**src/rtl/lamp_sequencer.sv**
```systemverilog
// Red/green/yellow lamp scheduler with a latched pedestrian walk phase and a
// flashing-yellow override. Every output comes straight from a register.
module lamp_sequencer #(
    parameter int RED_CYC = 8,
    parameter int GRN_CYC = 6,
    parameter int YEL_CYC = 2,
    parameter int PED_CYC = 4,
    parameter int CNT_W   = 4
) (
    input  logic             clk,
    input  logic             rst_n,
    input  logic             enable,
    input  logic             ped_req,
    input  logic             flash,
    output logic [2:0]       light,
    output logic             ped_ack,
    output logic [1:0]       phase,
    output logic [CNT_W-1:0] timer
);

    typedef enum logic [2:0] {
        S_IDLE   = 3'd0,
        S_RED    = 3'd1,
        S_PED    = 3'd2,
        S_GREEN  = 3'd3,
        S_YELLOW = 3'd4,
        S_FLASH  = 3'd5
    } state_e;

    // Reload values are the phase length minus one so a phase ends on timer == 0.
    localparam logic [CNT_W-1:0] RED_LD  = CNT_W'(RED_CYC - 1);
    localparam logic [CNT_W-1:0] GRN_LD  = CNT_W'(GRN_CYC - 1);
    localparam logic [CNT_W-1:0] YEL_LD  = CNT_W'(YEL_CYC - 1);
    localparam logic [CNT_W-1:0] PED_LD  = CNT_W'(PED_CYC - 1);
    localparam logic [CNT_W-1:0] CNT_ONE = CNT_W'(1);
    localparam logic [CNT_W-1:0] CNT_ZERO = CNT_W'(0);

    state_e           state_q, state_d;
    logic [CNT_W-1:0] timer_q, timer_d;
    logic             ped_pending_q, ped_pending_d;
    logic [2:0]       light_q, light_d;
    logic [1:0]       phase_q, phase_d;
    logic             ped_ack_q, ped_ack_d;
    logic             expired_s;

    assign expired_s = (timer_q == CNT_ZERO);

    // Next-state, phase timer and pedestrian latch; flash overrides every state.
    always_comb begin
        state_d       = state_q;
        timer_d       = timer_q;
        ped_pending_d = ped_pending_q;

        if (ped_req && (state_q != S_PED)) begin
            ped_pending_d = 1'b1;
        end else begin
            ped_pending_d = ped_pending_q;
        end

        if (flash) begin
            state_d = S_FLASH;
            timer_d = CNT_ZERO;
        end else begin
            case (state_q)
                S_IDLE: begin
                    if (enable) begin
                        state_d = S_RED;
                        timer_d = RED_LD;
                    end else begin
                        state_d = S_IDLE;
                        timer_d = CNT_ZERO;
                    end
                end
                S_RED: begin
                    if (!expired_s) begin
                        timer_d = timer_q - CNT_ONE;
                    end else if (ped_pending_q || ped_req) begin
                        state_d       = S_PED;
                        timer_d       = PED_LD;
                        ped_pending_d = 1'b0;
                    end else if (enable) begin
                        state_d = S_GREEN;
                        timer_d = GRN_LD;
                    end else begin
                        state_d = S_IDLE;
                        timer_d = CNT_ZERO;
                    end
                end
                S_PED: begin
                    if (expired_s) begin
                        state_d = S_GREEN;
                        timer_d = GRN_LD;
                    end else begin
                        timer_d = timer_q - CNT_ONE;
                    end
                end
                S_GREEN: begin
                    if (expired_s) begin
                        state_d = S_YELLOW;
                        timer_d = YEL_LD;
                    end else begin
                        timer_d = timer_q - CNT_ONE;
                    end
                end
                S_YELLOW: begin
                    if (expired_s) begin
                        state_d = S_RED;
                        timer_d = RED_LD;
                    end else begin
                        timer_d = timer_q - CNT_ONE;
                    end
                end
                S_FLASH: begin
                    // Leaving flash always restarts from a complete red phase.
                    state_d = S_RED;
                    timer_d = RED_LD;
                end
                default: begin
                    state_d = S_IDLE;
                    timer_d = CNT_ZERO;
                end
            endcase
        end
    end

    // Output decode from the next state so outputs move on the same edge as the state.
    always_comb begin
        light_d   = 3'b100;
        phase_d   = 2'b00;
        ped_ack_d = 1'b0;
        case (state_d)
            S_IDLE, S_RED: begin
                light_d = 3'b100;
                phase_d = 2'b00;
            end
            S_PED: begin
                light_d   = 3'b100;
                ped_ack_d = 1'b1;
            end
            S_GREEN: begin
                light_d = 3'b010;
                phase_d = 2'b01;
            end
            S_YELLOW: begin
                light_d = 3'b001;
                phase_d = 2'b10;
            end
            S_FLASH: begin
                phase_d = 2'b11;
                if (state_q == S_FLASH) begin
                    light_d = light_q ^ 3'b001;
                end else begin
                    light_d = 3'b001;
                end
            end
            default: begin
                light_d = 3'b100;
                phase_d = 2'b00;
            end
        endcase
    end

    // State, timer, pedestrian latch and output registers.
    always_ff @(posedge clk or negedge rst_n) begin
        if (!rst_n) begin
            state_q       <= S_IDLE;
            timer_q       <= CNT_ZERO;
            ped_pending_q <= 1'b0;
            light_q       <= 3'b100;
            phase_q       <= 2'b00;
            ped_ack_q     <= 1'b0;
        end else begin
            state_q       <= state_d;
            timer_q       <= timer_d;
            ped_pending_q <= ped_pending_d;
            light_q       <= light_d;
            phase_q       <= phase_d;
            ped_ack_q     <= ped_ack_d;
        end
    end

    assign light   = light_q;
    assign phase   = phase_q;
    assign ped_ack = ped_ack_q;
    assign timer   = timer_q;

endmodule

```
**config.mk**
```make
export PLATFORM = asap7
export DESIGN_NAME = lamp_sequencer
export DESIGN_NICKNAME = d
export VERILOG_FILES = /design/src/rtl/lamp_sequencer.sv
export SDC_FILE = /design/constraint.sdc
export NUM_CORES = 1
export LEC_CHECK = 0
export ABC_AREA = 1
export BUFFER_PORTS_ARGS = -buffer_cell BUFx2_ASAP7_75t_R
export CAP_MARGIN = 20
export CORE_ASPECT_RATIO = 0.5
export CORE_MARGIN = 1.2
export CORE_UTILIZATION = 25
export CORNER = BC
export CTS_BUF_LIST = BUFx4_ASAP7_75t_R
export CTS_CLUSTER_DIAMETER = 40
export DETAILED_ROUTE_END_ITERATION = 7
export PLACE_DENSITY = 0.47
export SLEW_MARGIN = 10
export SYNTH_ARGS = -nofsm -noshare
export SYNTH_HDL_FRONTEND = slang
export SYNTH_SLANG_ARGS = --single-unit
export TNS_END_PERCENT = 20
```
**constraint.sdc**
```tcl
# times in ps, capacitances in fF
create_clock -name clk -period 160 [get_ports clk]
set_input_delay 16 -clock clk [delete_from_list [all_inputs] [get_ports clk]]
set_output_delay 16 -clock clk [all_outputs]
set_load 10 [all_outputs]
```
==> flow_metrics.py <==
metrics = {
    "place": {
        "pre_cts_slack_ps": -2.01,
        "hpwl_um": 224,
        "portBuffers": 14,
        "gp_congestion": 0.564,
        "place_area_um2": 17.5,
    },
    "pwr": {
        "internal_power_mw": 0.582,
        "power_frac_clock": 0.095,
        "vdd_drop_max_mv": 13.5,
        "p_sw_mw": 0.507,
        "p_seq_frac": 0.183,
        "cellLeakagePower_nw": 10.7,
        "pwr-share-comb": 0.723,
        "p_per_area_mw_per_mm2": 57900,
        "total_power_mw": 1.09,
        "swShare": 0.466,
    },
    "timing": {
        "setup-violations-final": 6,
        "rsz0062_at_grt": "true",
        "finalHoldViolCount": 0,
        "fin_crit_sh": 1.03,
        "final-max-slew-violation-count": 0,
        "slew_headroom": 0.848,
        "fin_crit_ps": 164,
        "finalWorstSetupSlack_ps": -4.04,
        "worstMarginPinSlew_ps": 48.7,
        "clock_skew_ps": 2.27,
        "max_freq_ghz": 6.10,
    },
    "floorplan": {
        "die_height_um": 7.50,
        "io_pins": 15,
        "start_util": 0.263,
        "die_x_um": 12.6,
        "die-area_um2": 94.4,
        "core_um2": 49.3,
        "rows": 18,
    },
    "cells_and_area": {
        "antennaDiodeCount": 0,
        "drive_gt1_frac": 0.477,
        "final_common_cell": "BUFx3",
        "post-route-util": 0.381,
        "area_delta_synth_final_pct": 44.8,
        "final_net_count": 159,
        "fin_area_um2": 18.8,
        "nFillCells": 251,
        "layout_common_cells": "29 x BUFx3, 15 x INVx1, 13 x BUFx2, 13 x DFFASRHQNx1, 13 x TIEHIx1",
    },
    "synthesis": {
        "synth_area_um2": 13.0,
        "yosysWarnings": 1,
        "synth_seq_area_share": 0.379,
        "synthCells": 95,
        "avgSynthCellArea_um2": 0.137,
        "synth_cell_types": 27,
        "ys_ff_latch": 13,
    },
    "setup_path": {
        "slowest_stage": "DFFASRHQNx1",
        "cp-end-kind": "register",
        "path_cells": "BUFx6f, NAND2x2, NOR2x1, NAND2x2, NOR2x2, OAI21x1, AOI21x1, OAI21x1",
        "critPathMaxFanout": 5,
        "r2r_setup_slack_ps": -4,
        "worstSetupStartpointType": "register",
        "crit_required_ps": 183,
        "slowest_delay_ps": 43,
        "critical_path_class": "register to register",
        "cp_data_arrival_time_ps": 187,
    },
    "route": {
        "ant_nets": 0,
        "wirelength_um": 276,
        "drc": 0,
        "via_count": 1014,
        "route.m3.wl_um": 120,
        "dr.pass1.iters": 2,
        "via_per_inst": 5.37,
        "avgRoutedWirePerCell_um": 1.46,
        "highest_layer": "M5",
        "first_iter_violations": 28,
        "wl_m4_um": 17,
        "m2_length_um": 128,
    },
    "clock_network": {
        "cts_num_sinks": 13,
        "cts_max_path_buffers": 2,
        "cts_tree": "done",
        "clkLatencyLatePin_ps": 38,
        "cts_root_buf": "BUFx4",
        "clkSlewWorstSetupHoldPaths_ps": 14,
        "cts-htree-levels": 1,
        "cts_made_buffers": 3,
    },
    "worst_hold_path": {
        "hold_class": "input port to register",
    },
    "global_routing": {
        "grt_pass1_vias": 977,
        "grt_overflow_total": 0,
        "grt_pass1_wl_um": 474,
        "grt_max_degree": 14,
        "track_usage": 0.0396,
    },
    "run_status": {
        "status": "finished, violations left",
        "violations": "negative setup slack",
    },
    "job": {
        "maxCapViolCount": 0,
    },
}
-- per-layer routing --
layer  vias to the layer above  global-route usage
M7                           -                   0
M6                           0                   0
M5                           0              0.0198
M4                          13              0.0137
M3                          34              0.0678
M2                         566              0.0937
M1                         401                   -
-- logic make-up after synthesis --
kind of cell | share of synthesized area
buffers and inverters | 0.116
other | 0.00337
DFF | 0.379
xor gates and xnor gates | 0.0258
and+or+nand+nor | 0.265
AOI/OAI and AO/OA | 0.211
-- layout make-up --
cell class	count	area [µm²]	area share
Tie cell	13	0.569	0.0302
Inverter	17	0.875	0.0465
Timing Repair Buffer	48	4.33	0.230
Tap cell	36	1.05	0.0558
Sequential cell	13	4.93	0.262
Multi-Input combinational cell	58	6.65	0.353
Clock buffer	4	0.408	0.0217
-- flip-flops by register name (all words and copies together), names as in the netlist --
name	flops
light	3
ped_ack	1
ped_pending_q	1
phase	2
state_q	2
timer	4
-- synth_stat cells (all sizes together) --
master      n  area [µm²]
NAND2      13        1.37
OA21        4       0.408
AOI22       1       0.146
NAND3       1       0.160
OAI21      10        1.17
TIEHI       1      0.0437
AOI211      1       0.175
NOR3        1       0.160
AND2        4       0.350
AO21        3       0.262
XOR2        2       0.335
AND3        4       0.365
AOI21       5       0.583
OR4         1       0.102
OR5         2       0.233
INV        17       0.875
NOR2        6       0.700
BUF         6       0.627
DFFASRHQN  13        4.93
-- critical path, delay by kind of cell, from the launching register on --
family	cells	cell delay, ps
AO/OA/AOI/OAI	3	39
buffers and inverters	1	20
flip-flops	1	43
AND/OR/NAND/NOR	4	45
-- power by group through the flow --
stage | Combinational [mW] | Sequential (mW) | Clock, mW
after CTS | 0.780 | 0.200 | 0.104
after floorplan | 0.520 | 0.200 | 0
final | 0.786 | 0.199 | 0.103
after detailed placement | 0.739 | 0.202 | 0
after global routing | 0.822 | 0.202 | 0.109
after global placement | 0.743 | 0.202 | 0
-- through the flow --
stage	hold slack, ps	setup TNS [ps]	std cells
floorplan	-9.79	-31.4	107
global placement	20.7	-6.11	178
detailed placement	20.7	-5.67	178
CTS	1.16	-9.08	189
global route	2.09	-48.2	189
finish	1.08	-14.3	189
-- what timing repair did --
item                                    4_1_cts  5_1_grt
hold buffers                                  2        0
endpoints found under the setup margin        8       12
resized for setup                             4        5
endpoints found under the hold margin        13        0
cloned                                        0        0
pin swaps                                     8        3
setup buffers                                 5        0
-- path summary, 6_finish.rpt --
kind / startpoint / endpoint / cells after the start
worst max register to register: phase[1] / light[2] / 8
max in group asynchronous: rst_n / light[2] / 3
worst max-delay path: phase[1] / light[2] / 8
worst min-delay path: flash / timer[1] / 3
worst min register to register: light[0] / light[0] / 1
min in group asynchronous: rst_n / light[0] / 3
No activity file was read; power rests on OpenSTA's default activity.
